This design was run with a modified .lib file in place of the original IHP SG13G2 PDK's. Gate delays, capacitances and power were changed (see the excerpt below), so these are not the results of the original IHP SG13G2. The PDK's .lef, .gds and wire RC files are unchanged.

--- src/rtl/conv_seq_ctrl_pkg.sv ---
// Shared constants for the convolution sequencer:
// frame geometry, derived widths and FSM encoding.
package conv_seq_ctrl_pkg;

   localparam int IMG_W = 8;
   localparam int K     = 3;
   localparam int OUT_W = IMG_W - K + 1;

   localparam int AW = 6;
   localparam int TW = 4;
   localparam int WW = 6;
   localparam int SW = 2;

   localparam logic [SW-1:0] S_IDLE = 2'd0;
   localparam logic [SW-1:0] S_LOAD = 2'd1;
   localparam logic [SW-1:0] S_CONV = 2'd2;
   localparam logic [SW-1:0] S_DONE = 2'd3;

endpackage

--- src/rtl/conv_seq_ctrl_addr_gen.sv ---
// Window/tap walker: row-major windows, row-major taps,
// one read address per enabled cycle.
module conv_addr_gen
   import conv_seq_ctrl_pkg::*;
#(
   parameter int KS = 3,
   parameter int OW = 6
) (
   input  logic          clk,
   input  logic          rst,
   input  logic          clr,
   input  logic          en,
   output logic          step,
   output logic          first,
   output logic          last,
   output logic          frame_end,
   output logic [AW-1:0] addr,
   output logic [TW-1:0] tap,
   output logic [WW-1:0] win
);

   localparam logic [1:0] K_MAX = 2'(KS - 1);
   localparam logic [2:0] O_MAX = 3'(OW - 1);

   logic [2:0] row;
   logic [2:0] col;
   logic [1:0] ky;
   logic [1:0] kx;
   logic [2:0] ay;
   logic [2:0] ax;

   assign step      = en;
   assign first     = tap == '0;
   assign last      = ky == K_MAX && kx == K_MAX;
   assign frame_end = last && row == O_MAX && col == O_MAX;

   // 3-bit sums never exceed 7 since row,col <= 5 and ky,kx <= 2
   assign ay   = row + {1'b0, ky};
   assign ax   = col + {1'b0, kx};
   assign addr = {ay, ax};

   always_ff @(posedge clk) begin
      if (rst || clr) begin
         row <= '0;
         col <= '0;
         ky  <= '0;
         kx  <= '0;
         tap <= '0;
         win <= '0;
      end else if (en) begin
         if (kx == K_MAX) begin
            kx <= '0;
            ky <= (ky == K_MAX) ? 2'd0 : ky + 2'd1;
         end else begin
            kx <= kx + 2'd1;
         end
         tap <= last ? 4'd0 : tap + 4'd1;
         if (last) begin
            win <= frame_end ? 6'd0 : win + 6'd1;
            if (col == O_MAX) begin
               col <= '0;
               row <= (row == O_MAX) ? 3'd0 : row + 3'd1;
            end else begin
               col <= col + 3'd1;
            end
         end
      end
   end

endmodule

--- src/rtl/conv_seq_ctrl.sv ---
// Image load / convolution read sequencer driving an
// external RAM and MAC.
module conv_seq_ctrl
   import conv_seq_ctrl_pkg::AW, conv_seq_ctrl_pkg::TW,
          conv_seq_ctrl_pkg::WW, conv_seq_ctrl_pkg::SW,
          conv_seq_ctrl_pkg::S_IDLE, conv_seq_ctrl_pkg::S_LOAD,
          conv_seq_ctrl_pkg::S_CONV, conv_seq_ctrl_pkg::S_DONE;
#(
   parameter int IMG_W = conv_seq_ctrl_pkg::IMG_W,
   parameter int K     = conv_seq_ctrl_pkg::K,
   parameter int OUT_W = IMG_W - K + 1
) (
   input  logic          clk,
   input  logic          rst,
   input  logic          in_st,
   input  logic          ld_valid,
   input  logic [7:0]    ld_data,
   output logic          wr,
   output logic [AW-1:0] address,
   output logic [7:0]    ram_din,
   output logic          mac_en,
   output logic          mac_first,
   output logic [TW-1:0] k_idx,
   output logic          out_st,
   output logic [WW-1:0] out_idx,
   output logic          busy,
   output logic          done
);

   localparam logic [AW:0]   N_PIX    = (AW+1)'(IMG_W * IMG_W);
   localparam logic [WW-1:0] LAST_WIN = WW'(OUT_W * OUT_W - 1);

   logic [SW-1:0] state;
   logic [AW:0]   wr_cnt;
   logic [AW-1:0] addr_q;
   logic          rd_done;

   logic          g_en;
   logic          g_step;
   logic          g_first;
   logic          g_last;
   logic          g_end;
   logic [AW-1:0] g_addr;
   logic [TW-1:0] g_tap;
   logic [WW-1:0] g_win;

   logic          last1;
   logic [WW-1:0] win1;

   assign g_en = state == S_CONV && !rd_done;

   conv_addr_gen #(
      .KS (K),
      .OW (OUT_W)
   ) u_gen (
      .clk       (clk),
      .rst       (rst),
      .clr       (state != S_CONV),
      .en        (g_en),
      .step      (g_step),
      .first     (g_first),
      .last      (g_last),
      .frame_end (g_end),
      .addr      (g_addr),
      .tap       (g_tap),
      .win       (g_win)
   );

   assign address = g_step ? g_addr : addr_q;
   assign busy    = state != S_IDLE;
   assign done    = state == S_DONE;

   always_ff @(posedge clk) begin
      if (rst) begin
         state   <= S_IDLE;
         wr      <= 1'b0;
         wr_cnt  <= '0;
         addr_q  <= '0;
         ram_din <= '0;
         rd_done <= 1'b0;
      end else begin
         wr <= 1'b0;
         unique case (state)
            S_IDLE: begin
               if (in_st) begin
                  state  <= S_LOAD;
                  wr_cnt <= '0;
               end
            end
            S_LOAD: begin
               // the full count blocks a 65th write and moves on
               if (wr_cnt == N_PIX) begin
                  state   <= S_CONV;
                  rd_done <= 1'b0;
               end else if (ld_valid) begin
                  wr      <= 1'b1;
                  addr_q  <= wr_cnt[AW-1:0];
                  ram_din <= ld_data;
                  wr_cnt  <= wr_cnt + 1'b1;
               end
            end
            S_CONV: begin
               if (g_step) addr_q <= g_addr;
               if (g_step && g_end) rd_done <= 1'b1;
               if (out_st && out_idx == LAST_WIN) state <= S_DONE;
            end
            S_DONE: state <= S_IDLE;
            default: state <= S_IDLE;
         endcase
      end
   end

   // read data returns one cycle after issue; result one after last tap
   always_ff @(posedge clk) begin
      if (rst) begin
         mac_en    <= 1'b0;
         mac_first <= 1'b0;
         k_idx     <= '0;
         last1     <= 1'b0;
         win1      <= '0;
         out_st    <= 1'b0;
         out_idx   <= '0;
      end else begin
         mac_en    <= g_step;
         mac_first <= g_step && g_first;
         if (g_step) k_idx <= g_tap;
         last1 <= g_step && g_last;
         if (g_step && g_last) win1 <= g_win;
         out_st <= last1;
         if (last1) out_idx <= win1;
      end
   end

endmodule

--- config.mk ---
export PLATFORM = ihp-sg13g2
export DESIGN_NAME = conv_seq_ctrl
export DESIGN_NICKNAME = d
export VERILOG_FILES = /design/src/rtl/conv_seq_ctrl_pkg.sv /design/src/rtl/conv_seq_ctrl_addr_gen.sv /design/src/rtl/conv_seq_ctrl.sv
export SDC_FILE = /design/constraint.sdc
export NUM_CORES = 1
export LEC_CHECK = 0
export CAP_MARGIN = 20
export CORE_AREA = 24 24 155 158
export DETAILED_ROUTE_END_ITERATION = 7
export DIE_AREA = 0 0 179 182
export DONT_BUFFER_PORTS = 1
export LIB_FILES = /design/modified/sg13g2_stdcell_typ_1p20V_25C.lib
export PLACE_DENSITY_LB_ADDON = 0.1
export SYNTH_ARGS = -nofsm -noshare
export SYNTH_HDL_FRONTEND = slang
export SYNTH_HIERARCHICAL = 1
export SYNTH_SLANG_ARGS = --single-unit
--- constraint.sdc ---
create_clock -name clk -period 1.2 [get_ports clk]
set_input_delay 0.12 -clock clk [delete_from_list [all_inputs] [get_ports clk]]
set_output_delay 0.12 -clock clk [all_outputs]
set_load 0.02 [all_outputs]
--- ihp-sg13g2_excerpts/config.mk ---
# Some lines of ihp-sg13g2/config.mk
# A value set with ?= is a default, which the design's own settings replace.
export DONT_USE_CELLS += \
sg13g2_lgcp_1 \
sg13g2_sighold \
sg13g2_slgcp_1 \
sg13g2_dfrbp_2
export IO_PLACER_V ?= Metal2
export IO_PLACER_H ?= Metal3
export MIN_ROUTING_LAYER    ?= Metal2
export MAX_ROUTING_LAYER    ?= Metal5
--- ihp-sg13g2_excerpts/tech.lef ---
# Some lines of ihp-sg13g2/lef/sg13g2_tech.lef
LAYER Metal1
  TYPE ROUTING ;
  DIRECTION HORIZONTAL ;
  PITCH 0.42 ;
  WIDTH 0.16 ;
END Metal1
LAYER Metal2
  TYPE ROUTING ;
  DIRECTION VERTICAL ;
  PITCH 0.48 ;
  WIDTH 0.20 ;
END Metal2
LAYER Metal3
  TYPE ROUTING ;
  DIRECTION HORIZONTAL ;
  PITCH 0.42 ;
  WIDTH 0.20 ;
END Metal3
LAYER Metal4
  TYPE ROUTING ;
  DIRECTION VERTICAL ;
  PITCH 0.48 ;
  WIDTH 0.20 ;
END Metal4
LAYER Metal5
  TYPE ROUTING ;
  DIRECTION HORIZONTAL ;
  PITCH 0.42 ;
  WIDTH 0.20 ;
END Metal5
# Some lines of ihp-sg13g2/lef/sg13g2_stdcell.lef
SITE CoreSite
  CLASS CORE ;
  SIZE 0.48 BY 3.78 ;
END CoreSite
--- ihp-sg13g2_excerpts/setRC.tcl ---
# Some lines of ihp-sg13g2/setRC.tcl
# Resistance in kohm and capacitance in pF, per um of wire. Final timing uses extracted values instead.
set_layer_rc -layer Metal2 -resistance 2.53519E-03 -capacitance 1.69121E-04
set_layer_rc -layer Metal3 -resistance 1.54329E-03 -capacitance 1.82832E-04
set_layer_rc -layer Metal4 -resistance 6.31424E-04 -capacitance 1.66454E-04
set_layer_rc -layer Metal5 -resistance 6.84051E-04 -capacitance 8.57431E-05
set_wire_rc -signal -resistance 2.07259E-03 -capacitance 1.73072E-04
set_wire_rc -clock -resistance 2.48603E-03 -capacitance 1.44812E-04
--- ihp-sg13g2_excerpts/modified/cells.lib ---
/* modified .lib (not the original values) */
/* An excerpt, not the whole library; the values are the modified ones that the flow read. Cells:
   for some kinds of gate, the type with the most instances after synthesis of run 1. It also covers
   part of the worst setup path after synthesis of run 1. Some of that path's arcs have their delay
   table, with only the index points near the path's slews and loads. Of an arc's conditions, only
   those that set its delay on the path are kept. The other tables are samples, cut to their first
   index points. Other cells, attributes and tables are omitted. */
/* /design/modified/sg13g2_stdcell_typ_1p20V_25C.lib (modified) */
library (sg13g2_stdcell_typ_1p20V_25C) {
  delay_model : table_lookup;
  capacitive_load_unit (1,pf);
  leakage_power_unit : "1pW";
  time_unit : "1ns";
  voltage_unit : "1V";
  nom_voltage : 1.2;
  power_lut_template (POWER_7x7ds1) {
    variable_1 : input_transition_time;
    variable_2 : total_output_net_capacitance;
  }
  lu_table_template (TIMING_DELAY_7x7ds1) {
    variable_1 : input_net_transition;
    variable_2 : total_output_net_capacitance;
  }
  power_lut_template (passive_POWER_7x1ds1) {
    variable_1 : input_transition_time;
  }
  cell (sg13g2_a21oi_1) {
    area : 9.072;
    cell_leakage_power : 73.2653;
    pin (Y) {
      direction : "output";
      function : "!((A1*A2)+B1)";
      max_capacitance : 0.3;
      timing () {
        related_pin : "B1";
        timing_sense : negative_unate;
        timing_type : combinational;
        when : "(A1 * !A2)";
        cell_fall (TIMING_DELAY_7x7ds1) {
          index_1 ("0.0186, 0.0966");
          index_2 ("0.001, 0.0234, 0.039");
          values ( \
            "0.0144697, 0.0483295, 0.070902", \
            "0.0286315, 0.07834, 0.102883" \
          );
        }
      }
      internal_power () {
        related_pin : "B1";
        rise_power (POWER_7x7ds1) {
          index_1 ("0.0186, 0.0966, 0.174");
          index_2 ("0.001, 0.0234");
          values ( \
            "0.00180792, 0.00216864", \
            "0.00176, 0.00196801", \
            "0.00188415, 0.00190629" \
          );
        }
      }
    }
    pin (A1) {
      direction : "input";
      capacitance : 0.00298378;
    }
    pin (A2) {
      direction : "input";
      capacitance : 0.003019;
    }
    pin (B1) {
      direction : "input";
      capacitance : 0.00284951;
    }
  }
  cell (sg13g2_and2_1) {
    area : 9.072;
    cell_leakage_power : 63.3006;
    pin (X) {
      direction : "output";
      function : "(A*B)";
      max_capacitance : 0.3;
      timing () {
        related_pin : "A";
        timing_sense : positive_unate;
        timing_type : combinational;
        cell_rise (TIMING_DELAY_7x7ds1) {
          index_1 ("0.0186, 0.0966");
          index_2 ("0.001, 0.0234");
          values ( \
            "0.0696124, 0.141836", \
            "0.103412, 0.176657" \
          );
        }
      }
    }
    pin (A) {
      direction : "input";
      capacitance : 0.00226288;
    }
    pin (B) {
      direction : "input";
      capacitance : 0.00225715;
    }
  }
  cell (sg13g2_buf_1) {
    area : 7.2576;
    cell_leakage_power : 77.2219;
    pin (X) {
      direction : "output";
      function : "A";
      max_capacitance : 0.3;
      timing () {
        related_pin : "A";
        timing_sense : positive_unate;
        timing_type : combinational;
        cell_rise (TIMING_DELAY_7x7ds1) {
          index_1 ("0.0186, 0.0966, 0.174");
          index_2 ("0.001, 0.0234, 0.039, 0.0648");
          values ( \
            "0.0283295, 0.0657295, 0.0905679, 0.131567", \
            "0.0472954, 0.08506, 0.109939, 0.150873", \
            "0.0591592, 0.097344, 0.122176, 0.163179" \
          );
        }
      }
    }
    pin (A) {
      direction : "input";
      capacitance : 0.00176544;
    }
  }
  cell (sg13g2_dfrbpq_1) {
    area : 48.9888;
    cell_leakage_power : 449.254;
    pin (Q) {
      direction : "output";
      function : "IQ";
      max_capacitance : 0.3;
      timing () {
        related_pin : "CLK";
        timing_sense : non_unate;
        timing_type : rising_edge;
        cell_rise (TIMING_DELAY_7x7ds1) {
          index_1 ("0.0186, 0.0966");
          index_2 ("0.001, 0.0234");
          values ( \
            "0.131302, 0.186107", \
            "0.162862, 0.21815" \
          );
        }
      }
    }
    pin (CLK) {
      direction : "input";
      capacitance : 0.00271429;
      internal_power () {
        rise_power (passive_POWER_7x1ds1) {
          index_1 ("0.0186, 0.0966, 0.174");
          values ( \
            "0.00762229, 0.00735574, 0.00737396" \
          );
        }
      }
    }
    pin (D) {
      direction : "input";
      capacitance : 0.00139123;
    }
    pin (RESET_B) {
      direction : "input";
      capacitance : 0.00498493;
    }
    ff (IQ,IQN) {
      clear : "RESET_B'";
      clocked_on : "CLK";
      next_state : "D";
    }
  }
  cell (sg13g2_inv_1) {
    area : 5.4432;
    cell_leakage_power : 28.3514;
    pin (Y) {
      direction : "output";
      function : "!(A)";
      max_capacitance : 0.3;
      timing () {
        related_pin : "A";
        timing_sense : negative_unate;
        timing_type : combinational;
        cell_fall (TIMING_DELAY_7x7ds1) {
          index_1 ("0.0186, 0.0966, 0.174");
          index_2 ("0.001, 0.0234");
          values ( \
            "0.0133221, 0.0483393", \
            "0.0265884, 0.0789595", \
            "0.0337726, 0.10177" \
          );
        }
      }
    }
    pin (A) {
      direction : "input";
      capacitance : 0.00209324;
    }
  }
  cell (sg13g2_mux2_1) {
    area : 18.144;
    cell_leakage_power : 118.243;
    pin (X) {
      direction : "output";
      function : "(!S*A0)+(S*A1)";
      max_capacitance : 0.3;
      timing () {
        related_pin : "S";
        timing_sense : negative_unate;
        timing_type : combinational;
        when : "(A0 * !A1)";
        cell_fall (TIMING_DELAY_7x7ds1) {
          index_1 ("0.0186, 0.0966");
          index_2 ("0.001, 0.0234");
          values ( \
            "0.130291, 0.192403", \
            "0.161672, 0.223717" \
          );
        }
      }
    }
    pin (A0) {
      direction : "input";
      capacitance : 0.00219663;
    }
    pin (A1) {
      direction : "input";
      capacitance : 0.00227884;
    }
    pin (S) {
      direction : "input";
      capacitance : 0.00398974;
    }
  }
  cell (sg13g2_nand2_1) {
    area : 7.2576;
    cell_leakage_power : 34.9356;
    pin (Y) {
      direction : "output";
      function : "!(A*B)";
      max_capacitance : 0.3;
      timing () {
        related_pin : "A";
        timing_sense : negative_unate;
        timing_type : combinational;
        cell_rise (TIMING_DELAY_7x7ds1) {
          index_1 ("0.0186, 0.0966");
          index_2 ("0.001, 0.0234, 0.039");
          values ( \
            "0.0152211, 0.0581964, 0.0871643", \
            "0.0292828, 0.0867737, 0.116775" \
          );
        }
      }
    }
    pin (A) {
      direction : "input";
      capacitance : 0.00253962;
    }
    pin (B) {
      direction : "input";
      capacitance : 0.00262075;
    }
  }
  cell (sg13g2_nor2_1) {
    area : 7.2576;
    cell_leakage_power : 46.4372;
    pin (Y) {
      direction : "output";
      function : "!(A+B)";
      max_capacitance : 0.3;
      timing () {
        related_pin : "B";
        timing_sense : negative_unate;
        timing_type : combinational;
        cell_rise (TIMING_DELAY_7x7ds1) {
          index_1 ("0.0186, 0.0966");
          index_2 ("0.001, 0.0234, 0.039");
          values ( \
            "0.0255195, 0.120876, 0.185743", \
            "0.0419892, 0.146295, 0.211234" \
          );
        }
      }
    }
    pin (A) {
      direction : "input";
      capacitance : 0.00258458;
    }
    pin (B) {
      direction : "input";
      capacitance : 0.0024812;
    }
  }
  cell (sg13g2_o21ai_1) {
    area : 9.072;
    cell_leakage_power : 67.1192;
    pin (Y) {
      direction : "output";
      function : "!((A1+A2)*B1)";
      max_capacitance : 0.3;
      timing () {
        related_pin : "A2";
        timing_sense : negative_unate;
        timing_type : combinational;
        cell_rise (TIMING_DELAY_7x7ds1) {
          index_1 ("0.0186, 0.0966");
          index_2 ("0.001, 0.0234");
          values ( \
            "0.0421083, 0.155782", \
            "0.0632861, 0.181434" \
          );
        }
      }
      internal_power () {
        related_pin : "B1";
        rise_power (POWER_7x7ds1) {
          index_1 ("0.0186, 0.0966, 0.174");
          index_2 ("0.001, 0.0234");
          values ( \
            "0.00100116, 0.00130476", \
            "0.000910496, 0.00116523", \
            "0.000998151, 0.00107972" \
          );
        }
      }
    }
    pin (A1) {
      direction : "input";
      capacitance : 0.00266352;
    }
    pin (A2) {
      direction : "input";
      capacitance : 0.00263907;
    }
    pin (B1) {
      direction : "input";
      capacitance : 0.00253561;
    }
  }
  cell (sg13g2_or2_1) {
    area : 9.072;
    cell_leakage_power : 85.0223;
    pin (X) {
      direction : "output";
      function : "(A+B)";
      max_capacitance : 0.3;
      timing () {
        related_pin : "A";
        timing_sense : positive_unate;
        timing_type : combinational;
        cell_rise (TIMING_DELAY_7x7ds1) {
          index_1 ("0.0186, 0.0966");
          index_2 ("0.001, 0.0234, 0.039");
          values ( \
            "0.0535484, 0.116224, 0.157485", \
            "0.0888539, 0.152027, 0.193338" \
          );
        }
      }
    }
    pin (A) {
      direction : "input";
      capacitance : 0.00180219;
    }
    pin (B) {
      direction : "input";
      capacitance : 0.0016769;
    }
  }
  cell (sg13g2_tiehi) {
    area : 7.2576;
    cell_leakage_power : 24.9684;
    pin (L_HI) {
      direction : "output";
      function : "1";
    }
  }
  cell (sg13g2_xnor2_1) {
    area : 14.5152;
    cell_leakage_power : 111.017;
    pin (Y) {
      direction : "output";
      function : "!(A^B)";
      max_capacitance : 0.3;
      timing () {
        related_pin : "A";
        timing_sense : non_unate;
        timing_type : combinational;
        cell_rise (TIMING_DELAY_7x7ds1) {
          index_1 ("0.0186, 0.0966");
          index_2 ("0.001, 0.0234");
          values ( \
            "0.0337256, 0.115577", \
            "0.0508014, 0.135521" \
          );
        }
      }
    }
    pin (A) {
      direction : "input";
      capacitance : 0.00404769;
    }
    pin (B) {
      direction : "input";
      capacitance : 0.00366358;
    }
  }
}
The following results are with the modified .lib, not the original.
The excerpt's cells in the synthesized netlist of run 1
{"cell": "dfrbpq_1", "count": 65, "area_um2": 3184.3}
{"cell": "a21oi_1", "count": 48, "area_um2": 435.5}
{"cell": "nand2_1", "count": 32, "area_um2": 232.2}
{"cell": "nor2_1", "count": 28, "area_um2": 203.2}
{"cell": "o21ai_1", "count": 26, "area_um2": 235.9}
{"cell": "xnor2_1", "count": 15, "area_um2": 217.7}
{"cell": "inv_1", "count": 14, "area_um2": 76.2}
{"cell": "buf_1", "count": 13, "area_um2": 94.3}
{"cell": "mux2_1", "count": 9, "area_um2": 163.3}
{"cell": "and2_1", "count": 7, "area_um2": 63.5}
{"cell": "or2_1", "count": 3, "area_um2": 27.2}
{"cell": "tiehi", "count": 2, "area_um2": 14.5}
{"cell": "types not in the excerpt (24)", "count": 92, "area_um2": 1097.6}
{"cell": "all cells", "count": 354, "area_um2": 6045.5}

Cell delays on the worst setup path before layout of run 1
No wires, ideal clock.
{"block": "synth_path_start", "kind": "reg2reg", "launch_clock_arrival_ns": 0.0000}
{"cell": "dfrbpq_1", "pins": "CLK -> Q", "edge_in_out": "rise -> rise", "input_transition_ns": 0.0000, "fanout": 6, "load_pF": 0.0164, "arc_delay_ns": 0.1613}
{"cell": "inv_1", "pins": "A -> Y", "edge_in_out": "rise -> fall", "input_transition_ns": 0.0639, "fanout": 9, "load_pF": 0.0227, "arc_delay_ns": 0.0648}
{"cell": "nor2_1", "pins": "B -> Y", "edge_in_out": "fall -> rise", "input_transition_ns": 0.0544, "fanout": 8, "load_pF": 0.0226, "arc_delay_ns": 0.1288}
{"cell": "inv_1", "pins": "A -> Y", "edge_in_out": "rise -> fall", "input_transition_ns": 0.1452, "fanout": 8, "load_pF": 0.0196, "arc_delay_ns": 0.0827}
{"cell": "nor2_1", "pins": "B -> Y", "edge_in_out": "fall -> rise", "input_transition_ns": 0.0601, "fanout": 2, "load_pF": 0.0086, "arc_delay_ns": 0.0682}
{"cell": "buf_1", "pins": "A -> X", "edge_in_out": "rise -> rise", "input_transition_ns": 0.0680, "fanout": 1, "load_pF": 0.0018, "arc_delay_ns": 0.0417}
{"cell": "buf_1", "pins": "A -> X", "edge_in_out": "rise -> rise", "input_transition_ns": 0.0114, "fanout": 9, "load_pF": 0.0305, "arc_delay_ns": 0.0752}
{"cell": "mux2_1", "pins": "S -> X", "edge_in_out": "rise -> fall", "input_transition_ns": 0.0753, "fanout": 2, "load_pF": 0.0225, "arc_delay_ns": 0.2126}
{"cell": "o21ai_1", "pins": "A2 -> Y", "edge_in_out": "fall -> rise", "input_transition_ns": 0.0845, "fanout": 1, "load_pF": 0.0029, "arc_delay_ns": 0.0701}
{"cell": "a21oi_1", "pins": "B1 -> Y", "edge_in_out": "rise -> fall", "input_transition_ns": 0.0540, "fanout": 1, "load_pF": 0.0014, "arc_delay_ns": 0.0216}
{"block": "synth_capture", "t_arrival_ns": 0.9270, "t_required_ns": 1.1002, "setup_slack_ns": 0.1732}

The following results are with the modified .lib, not the original.
==> flow_summary.yaml, run 1 <==
critical_path:
  crit_fanout: 7
  r2r_end: "addr_q[2]"
  path_depth: 8
  r2r_cells: 5
  worst_ep_required_time_ns: 1.08
  worstPathArrival_ns: 0.94
  endpoint: "address[3]"
  critPathSlowestCell: "dfrbpq_1"
  worst_setup_path_start_kind: "register"
  crit_start: "state[1]"
  setup.worst_path.class: "register to primary output"
  r2r_start: "wr_cnt[0]"
  critPathMaxStageDelay_ns: 0.19
  cp_top_family: "buffers and inverters"
  r2r_slack_ns: 0.27
  endpoint_kind: "primary output"
  crit_top_cell: "buf_1"
  crit_buf_inv: 5
  path_cells: "inv_1 > nor2_1 > inv_1 > nor2_1 > buf_1 > buf_1 > mux2_1 > buf_1"
timing:
  fmax_mhz: 943
  fin_crit_ns: 1.06
  post-route-period-util: 0.884
  hold_viol_final: 0
  rsz0062_at_grt: "no"
  finalSetupViolCount: 0
  max_slew.worst_pin.slew_ns: 0.197
  drv_fanout: 1
  finalClockSkew_ns: 0.00239
  maxSlewHeadroom: 0.921
  timing.setup.tns_ns: 0
  slew_violations: 0
  hold_slack_ns: 0.00558
global_routing:
  grt_pass1_vias: 2762
  antenna_found_initial: 0
  grt_usage: 0.0468
  grt_max_degree: 26
  grt_first_pass_wirelength_um: 17100
  overflow: 0
cells_and_area:
  fillers: 1057
  antennaDiodeCount: 0
  drive_gt1_frac: 0.0883
  multi_input_area_um2: 2500
  fin_nets: 452
  seqCellArea_um2: 3180
  area_growth_pct: 16.8
power_and_ir_drop:
  p_int_mw: 3.09
  leakage_nw: 293
  power.switching_mw: 0.684
  swShare: 0.181
  p_per_area_nw_per_um2: 535
  clock_power_share: 0.434
  ir_worst_vdd_v: 0.00311
  pwr-share-comb: 0.020
  pwr-share-seq: 0.546
clock_network:
  cts_tree: "built"
  insertion_delay_ns: 0.16
  clock-sinks: 65
  htree_levels: 4
  cts_buffers: 17
  cts.reportedPaths.clkPinSlew_ns: 0.02
  clockRootBuffer: "buf_4"
  cts_max_path_buffers: 2
floorplan:
  rows: 34
  initial_core_util: 0.360
  die_area_um2: 32600
  core_um2: 16800
  tapCellCount: 0
  die-width_um: 179
  die_h_um: 182
  io_pins: 42
route:
  routedWlPerCell_um: 23.3
  ant_nets: 0
  drc: 0
  routed_wl_um: 10500
  via_count: 2529
  drt_iter0_markers: 81
  avgViaCountPerCell: 5.58
  dr.pass1.iters: 4
synth:
  synth_xor_area_frac: 0.0600
  ys_ff_latch: 65
  yosys.area_share.simple: 0.206
  syn_inst: 354
  syn_area_um2: 6050
  muxShareOfSynthArea: 0.0270
  ys.warnings.count: 4
  ys_types: 36
  synth_comb_area_leader: "simple AND/OR/NAND/NOR gates"
  ys_seq_area_frac: 0.527
  synth_compound_area_frac: 0.122
  syn_area_per_cell_um2: 17.1
run_status:
  status: "finished, violations left"
  violations: "fanout limit"
placement:
  place_congestion: 0.458
  dpl.hpwl_um: 7830
  portBuffers: 0
flow_run:
  maxCapViolCount: 0
worst_hold_path:
  hold_class: "primary input to register"
synth_stat cells:
cell type,n,area share
a21o_1,1,0.0021
nand3b_1,4,0.0084
xnor2_1,15,0.036
dfrbpq_1,65,0.53
nand2_1,32,0.038
nor2_2,1,0.0018
nor3_1,7,0.011
mux2_1,9,0.027
buf_4,2,0.0048
and2_1,7,0.011
inv_1,14,0.013
nor2_1,28,0.034
nand3_1,14,0.021
nor2b_1,3,0.0045
buf_2,3,0.0045
nand4_1,7,0.013
nor4_2,1,0.0036
or4_1,1,0.0024
o21ai_1,26,0.039
tiehi,2,0.0024
nor3_2,3,0.0081
or3_2,1,0.0024
buf_16,1,0.0075
a221oi_1,1,0.0024
xor2_1,10,0.024
nor2b_2,1,0.0021
nor4_1,4,0.0072
a22oi_1,2,0.0036
buf_1,13,0.016
a21oi_1,48,0.072
or3_1,1,0.0021
buf_8,3,0.012
nand2b_1,17,0.026
a21o_2,1,0.0024
or2_1,3,0.0045
and3_1,3,0.0063
worst min path at each step:
stage	start	endpoint	slack, ns	cells past startpoint
after floorplan	ld_data[0]	ram_din[0]	0.19	2
after global placement	rst	k_idx[2]	0.17	1
after detailed placement	rst	k_idx[3]	0.17	1
after CTS	rst	wr	0.001	1
after global routing	rst	k_idx[0]	0.001	1
final	rst	k_idx[0]	0.006	1
registers in the layout (all words and copies together) (netlist names), 4 cells and up:
signal     cells
ram_din        8
wr_cnt         7
addr_q         6
out_idx        6
u_gen/win      6
win1           6
k_idx          4
u_gen/tap      4
cells by family (layout without fill, tap and decap cells):
logic type | after synthesis | count (layout)
other | 2 | 65
XOR/XNOR | 25 | 25
multiplexers | 9 | 9
AO/OA/AOI/OAI | 79 | 79
buffers and inverters | 36 | 72
AND/OR/NAND/NOR | 138 | 138
flip-flops | 65 | 65
per-stage QoR:
step / cell area, µm² / utilization / instances / total power, mW / setup WS (ns)
floorplan: 6500 / - / 417 / 2.13 / 0.173
global placement: 6400 / 0.382 / 418 / 2.14 / 0.270
detailed placement: 6400 / 0.382 / 418 / 2.14 / 0.277
CTS: 7060 / 0.421 / 453 / 3.82 / 0.110
global route: 7060 / 0.421 / 453 / 3.94 / 0.0138
finish: 7060 / 0.421 / 453 / 3.78 / 0.139
layer usage:
| layer | routed length [µm] | global-route usage | vias to the layer above | share of wire |
|---|---|---|---|---|
| Metal1 | - | - | 1370 | - |
| Metal2 | 5780 | 0.115 | 1135 | 0.55 |
| Metal3 | 4690 | 0.0762 | 24 | 0.44 |
| Metal4 | 75 | 0 | 0 | 0.0071 |
| Metal5 | 0 | 0 | - | 0 |
cell type report:
cell class / instances / share of cell area
Inverter: 14 / 0.0108
Timing Repair Buffer: 26 / 0.0306
Sequential cell: 65 / 0.451
Clock buffer: 32 / 0.0863
Multi-Input combinational cell: 251 / 0.355
Tie cell: 65 / 0.0668
power by group through the flow:
| stage | registers (mW) | logic [mW] | clock network [mW] |
|---|---|---|---|
| after floorplan | 2.07 | 0.0646 | 0 |
| after CTS | 2.06 | 0.0742 | 1.69 |
| after global routing | 2.06 | 0.0887 | 1.79 |
| after global placement | 2.07 | 0.0667 | 0 |
| final | 2.06 | 0.0754 | 1.64 |
| after detailed placement | 2.07 | 0.0664 | 0 |
cells in the final DEF, fill, tap and decap left out, drive strengths merged:
master / count
mux2: 9
inv: 14
tiehi: 65
xnor2: 15
nand3: 14
nand4: 7
dlygate4sd3: 3
buf: 55
a22oi: 2
nor2: 29
or3: 2
dfrbpq: 65
nor4: 5
a21o: 2
nand2b: 17
a21oi: 48
a221oi: 1
and3: 3
o21ai: 26
xor2: 10
and2: 7
or4: 1
nor3: 10
nor2b: 4
nand3b: 4
or2: 3
nand2: 32
worst register-to-register path: stages, from the launching register on:
cell	delay, ns
dfrbpq_1	0.18
or4_1	0.24
nor3_2	0.18
buf_1	0.12
o21ai_1	0.06
a21oi_1	0.05
repair_timing:
item	in CTS	in global routing
setup buffers	0	0
hold buffers	3	0
gates resized for setup	0	0
endpoints found under the setup margin	0	0
hold endpoints to repair	5	0
No activity file was read; power rests on OpenSTA's default activity.
==> run 2: changes to the inputs <==
- CORE_AREA: 24 24 155 158 -> 18 18 149 152
- DIE_AREA: 0 0 179 182 -> 0 0 167 170
- clock period: 1.2 -> 0.87 ns (I/O delays scaled with it)
The following results are with the modified .lib, not the original.
==> flow_summary.yaml, run 2 (synthesis gave the netlist of run 1 again) <==
run_status:
  status: "finished, violations left"
  violations: "fanout limit"
critical_path:
  r2r_cells: 5
  r2r_slack_ns: 0.08
  crit_buf_inv: 1
  worstPathArrival_ns: 0.75
  r2r_end: "ram_din[2]"
  path_cells: "and2_2 > a21o_1 > o21ai_1 > xnor2_1 > mux2_2 > buf_8"
  worst_ep_required_time_ns: 0.78
  setup.worst_path.class: "register to primary output"
  endpoint: "address[5]"
  worst_setup_path_start_kind: "register"
  path_depth: 6
  endpoint_kind: "primary output"
  critPathSlowestCell: "dfrbpq_2"
  r2r_start: "wr_cnt[2]"
  cp_top_family: "flip-flops"
  crit_fanout: 4
  crit_start: "u_gen/ky[0]"
  critPathMaxStageDelay_ns: 0.15
clock_network:
  clock-sinks: 65
  htree_levels: 4
  cts.reportedPaths.clkPinSlew_ns: 0.02
  cts_buffers: 17
  insertion_delay_ns: 0.16
  cts_tree: "built"
  cts_max_path_buffers: 2
  clockRootBuffer: "buf_4"
power_and_ir_drop:
  p_per_area_nw_per_um2: 702
  ir_worst_vdd_v: 0.00914
  pwr-share-seq: 0.539
  power.switching_mw: 0.985
  p_int_mw: 4.28
  pwr-share-comb: 0.027
  leakage_nw: 299
  clock_power_share: 0.434
  swShare: 0.187
route:
  top_layer: "Metal4"
  metal2_length_um: 5960
  wl_metal4_um: 110
  via_count: 2613
  metal3_length_um: 4890
  drc: 0
  ant_nets: 0
  avgViaCountPerCell: 5.29
  routedWlPerCell_um: 22.2
  routed_wl_um: 11000
  drt_iter0_markers: 132
  dr.pass1.iters: 4
timing:
  post-route-period-util: 0.966
  drv_fanout: 1
  maxSlewHeadroom: 0.930
  finalSetupViolCount: 0
  fmax_mhz: 1190
  rsz0062_at_grt: "yes"
  timing.setup.tns_ns: 0
  hold_viol_final: 0
  finalClockSkew_ns: 0.00195
  fin_crit_ns: 0.840
  slew_violations: 0
  max_slew.worst_pin.slew_ns: 0.175
flow_run:
  maxCapViolCount: 0
floorplan:
  die_area_um2: 28400
  rows: 35
  die_h_um: 170
  initial_core_util: 0.350
  io_pins: 42
  core_um2: 17300
  tapCellCount: 0
  die-width_um: 167
cells_and_area:
  mostFrequentLayoutCell: "tiehi"
  area_growth_pct: 24.1
  largest_reg_flops: 8
  antennaDiodeCount: 0
  regMostFlops: "ram_din"
  layout_common_cells: "65 x tiehi, 62 x dfrbpq_1, 48 x a21oi_1"
  fin_cells: 494
  fin_nets: 493
  largest_registers: "ram_din x8, wr_cnt x7"
  drive_gt1_frac: 0.134
global_routing:
  grt_first_pass_wirelength_um: 17400
  grt_pass1_vias: 2732
  antenna_found_initial: 0
  overflow: 0
  grt_usage: 0.0551
  grt_max_degree: 23
placement:
  dp.cells: 438
  portBuffers: 0
  place_congestion: 0.494
  dpl.hpwl_um: 7820
worst_hold_path:
  hold_class: "primary input to register"
run 2: cell count changes in the layout (fill, tap and decap cells not counted), sizes merged:
cell and change:
buf +35, dlygate4sd3 +6
run 2: through the flow:
stage	setup slack (ns)	util	power, mW	hold WS [ns]	instance area, µm²
after floorplan	0.0134	-	2.94	0.160	6520
after global placement	0.00925	0.380	2.95	0.162	6570
after detailed placement	0.0179	0.380	2.95	0.165	6570
after CTS	-0.00262	0.425	5.33	0.0000391	7340
after global routing	-0.0243	0.434	5.49	0.00522	7500
final	0.0297	0.434	5.27	0.0123	7500
run 2: worst min-delay path by stage:
stage	from	to	slack, ns	cells after the start
after global routing	ld_data[2]	ram_din[2]	0.005	2
after detailed placement	ld_data[5]	ram_din[5]	0.16	2
final	ld_data[2]	ram_din[2]	0.01	2
after global placement	ld_data[1]	ram_din[1]	0.16	2
after floorplan	ld_data[0]	ram_din[0]	0.16	2
after CTS	ld_data[4]	ram_din[4]	0.00004	2
run 2: power groups by stage:
stage,sequential (mW),combinational [mW],clock (mW)
floorplan,2.85,0.0895,0
global placement,2.85,0.0985,0
detailed placement,2.86,0.0987,0
CTS,2.84,0.131,2.36
global route,2.84,0.164,2.48
finish,2.84,0.142,2.28
run 2: what timing repair did:
action / in CTS / in global routing
pin swaps: 0 / 2
resized for setup: 7 / 12
hold endpoints to repair: 23 / 1
setup buffers: 1 / 9
hold buffers: 8 / 1
endpoints found under the setup margin: 6 / 19
run 2: layout make-up:
cell class              instances  area (µm²)
tie cells                      65         472
clock buffers                  32         610
fillers                      1079        9770
inverters                      14        79.8
repair buffers                 67         617
flip-flops and latches         65        3190
multi-input cells             251        2530
run 2: worst register-to-register path, stage by stage (launching register included):
cell	delay, ns
dfrbpq_1	0.16
or4_1	0.20
or3_1	0.17
buf_1	0.09
nand3_1	0.04
a21oi_1	0.04
run 2: routing by layer:
metal / GRT usage / vias up
Metal1: - / 1457
Metal2: 0.139 / 1146
Metal3: 0.0882 / 10
Metal4: 0 / 0
Metal5: 0 / -
==> run 3: changes to the inputs <==
- GPL_TIMING_DRIVEN: default -> 0
- SETUP_SLACK_MARGIN: default -> 0.3
The following results are with the modified .lib, not the original.
==> flow_summary.yaml, run 3 (synthesis gave the netlist of run 1 again) <==
power_and_ir_drop:
  power.switching_mw: 1.03
  swShare: 0.192
  p_int_mw: 4.32
  ir_worst_vdd_v: 0.00705
  pwr-share-comb: 0.039
  p_total_mw: 5.35
  clock_power_share: 0.429
  p_per_area_nw_per_um2: 594
  leakage_nw: 285
  pwr-share-seq: 0.532
critical_path:
  critPathSlowestCell: "dfrbpq_2"
  worst_ep_required_time_ns: 0.92
  worstPathArrival_ns: 1.06
  crit_fanout: 2
  critPathMaxStageDelay_ns: 0.16
  setup.worst_path.class: "register to register"
  worst_setup_path_start_kind: "register"
  crit_top_cell: "buf_1"
  endpoint_kind: "register"
  path_cells: "inv_4 > buf_1 > buf_1 > buf_1 > buf_1 > buf_1 > buf_1 > buf_1 > buf_1 > buf_1 > buf_1 > buf_1 > buf_1 > buf_1 > buf_1 > buf_1 > buf_1 > buf_2 > nand2_2 > a221oi_1"
run_status:
  violations: "fanout limit, setup timing"
  status: "finished, violations left"
timing:
  fmax_mhz: 992
  slew_violations: 0
  hold_viol_final: 0
  fin_crit_ns: 1.01
  drv_fanout: 1
  finalClockSkew_ns: 0.00342
  max_slew.worst_pin.slew_ns: 0.128
  finalSetupViolCount: 32
  post-route-period-util: 1.16
  rsz0062_at_grt: "yes"
  timing.setup.tns_ns: -1.47
  fin_ws_ns: -0.138
  maxSlewHeadroom: 0.949
route:
  drt_iter0_markers: 183
  via_count: 3092
  dr.pass1.iters: 4
  routedWlPerCell_um: 24.0
  avgViaCountPerCell: 5.40
  routed_wl_um: 13800
  ant_nets: 0
  metal3_length_um: 5190
  wl_metal4_um: 656
  metal2_length_um: 7910
  drc: 0
cells_and_area:
  multi_input_area_um2: 2770
  largest_reg_flops: 8
  fin_nets: 572
  regMostFlops: "ram_din"
  fillers: 962
  layout_common_cells: "75 x buf_1, 65 x tiehi, 54 x dfrbpq_1"
  mostFrequentLayoutCell: "buf_1"
  utilization: 0.521
  seqCellArea_um2: 3200
  drive_gt1_frac: 0.309
  antennaDiodeCount: 0
  area_growth_pct: 48.8
  largest_registers: "ram_din x8, wr_cnt x7"
clock_network:
  cts_tree: "built"
  clockRootBuffer: "buf_4"
  cts_max_path_buffers: 2
  htree_levels: 4
  insertion_delay_ns: 0.16
  clock-sinks: 65
  cts.reportedPaths.clkPinSlew_ns: 0.02
  cts_buffers: 17
global_routing:
  grt_first_pass_wirelength_um: 20300
  antenna_found_initial: 0
  grt_pass1_vias: 3026
  grt_usage: 0.0649
  grt_max_degree: 17
  overflow: 0
floorplan:
  die_area_um2: 28400
  io_pins: 42
  die_h_um: 170
  die-width_um: 167
  tapCellCount: 0
  core_um2: 17300
  initial_core_util: 0.350
  rows: 35
placement:
  portBuffers: 0
  pre_cts_slack_ns: -0.323
  dpl.hpwl_um: 8350
  place_congestion: 0.453
worst_hold_path:
  hold_class: "primary input to register"
flow_run:
  maxCapViolCount: 0
[run 3: worst paths after layout]
kind	slack (ns)	endpoint	depth (start not counted)	startpoint
setup / recovery	-0.14	state[0]	20	state[1]
hold / removal	0.04	state[0]	2	in_st
setup reg to reg	-0.14	state[0]	20	state[1]
hold reg to reg	0.22	out_idx[3]	2	win1[3]
[run 3: per-layer routing]
metal	GRT usage	share of wire	vias to the layer above
Metal5	0	0	-
Metal4	0.00279	0.048	0
Metal3	0.0916	0.38	107
Metal2	0.177	0.58	1364
Metal1	-	-	1621
[run 3: critical path: cells and delay by family, from the launching register on]
family                 cells  cell delay, ns
buffers and inverters     18            0.62
flip-flops                 1            0.16
AO/OA/AOI/OAI              1            0.08
AND/OR/NAND/NOR            1            0.03
[run 3: power by group through the flow]
stage | Sequential (mW) | Clock, mW | Combinational [mW]
after global placement | 2.86 | 0 | 0.115
after floorplan | 2.85 | 0 | 0.0895
after detailed placement | 2.86 | 0 | 0.119
after global routing | 2.84 | 2.49 | 0.234
final | 2.84 | 2.30 | 0.208
after CTS | 2.84 | 2.35 | 0.181
[run 3: through the flow]
stage                     area (µm²)  hold WS, ns  cells
after floorplan                 6620        0.161    417
after global placement          6620        0.164    417
after detailed placement        6740        0.168    433
after CTS                       8560      0.00559    539
after global routing            8990       0.0287    573
final                           8990       0.0393    573
[run 3: final cells by class]
cell class	count	area share
buffer	22	0.0410
clock buffer	32	0.0678
inverter	14	0.0101
multi-input combinational	251	0.308
sequential	65	0.356
tie	65	0.0525
timing repair buffer	124	0.165
[run 3: repair_timing]
action                                  in CTS  in global routing
setup buffers                               67                 33
endpoints found under the setup margin      65                 66
hold buffers                                 7                  1
cloned                                       0                  0
gates resized for setup                    104                 34
pin swaps                                   42                 35
endpoints found under the hold margin        7                  1
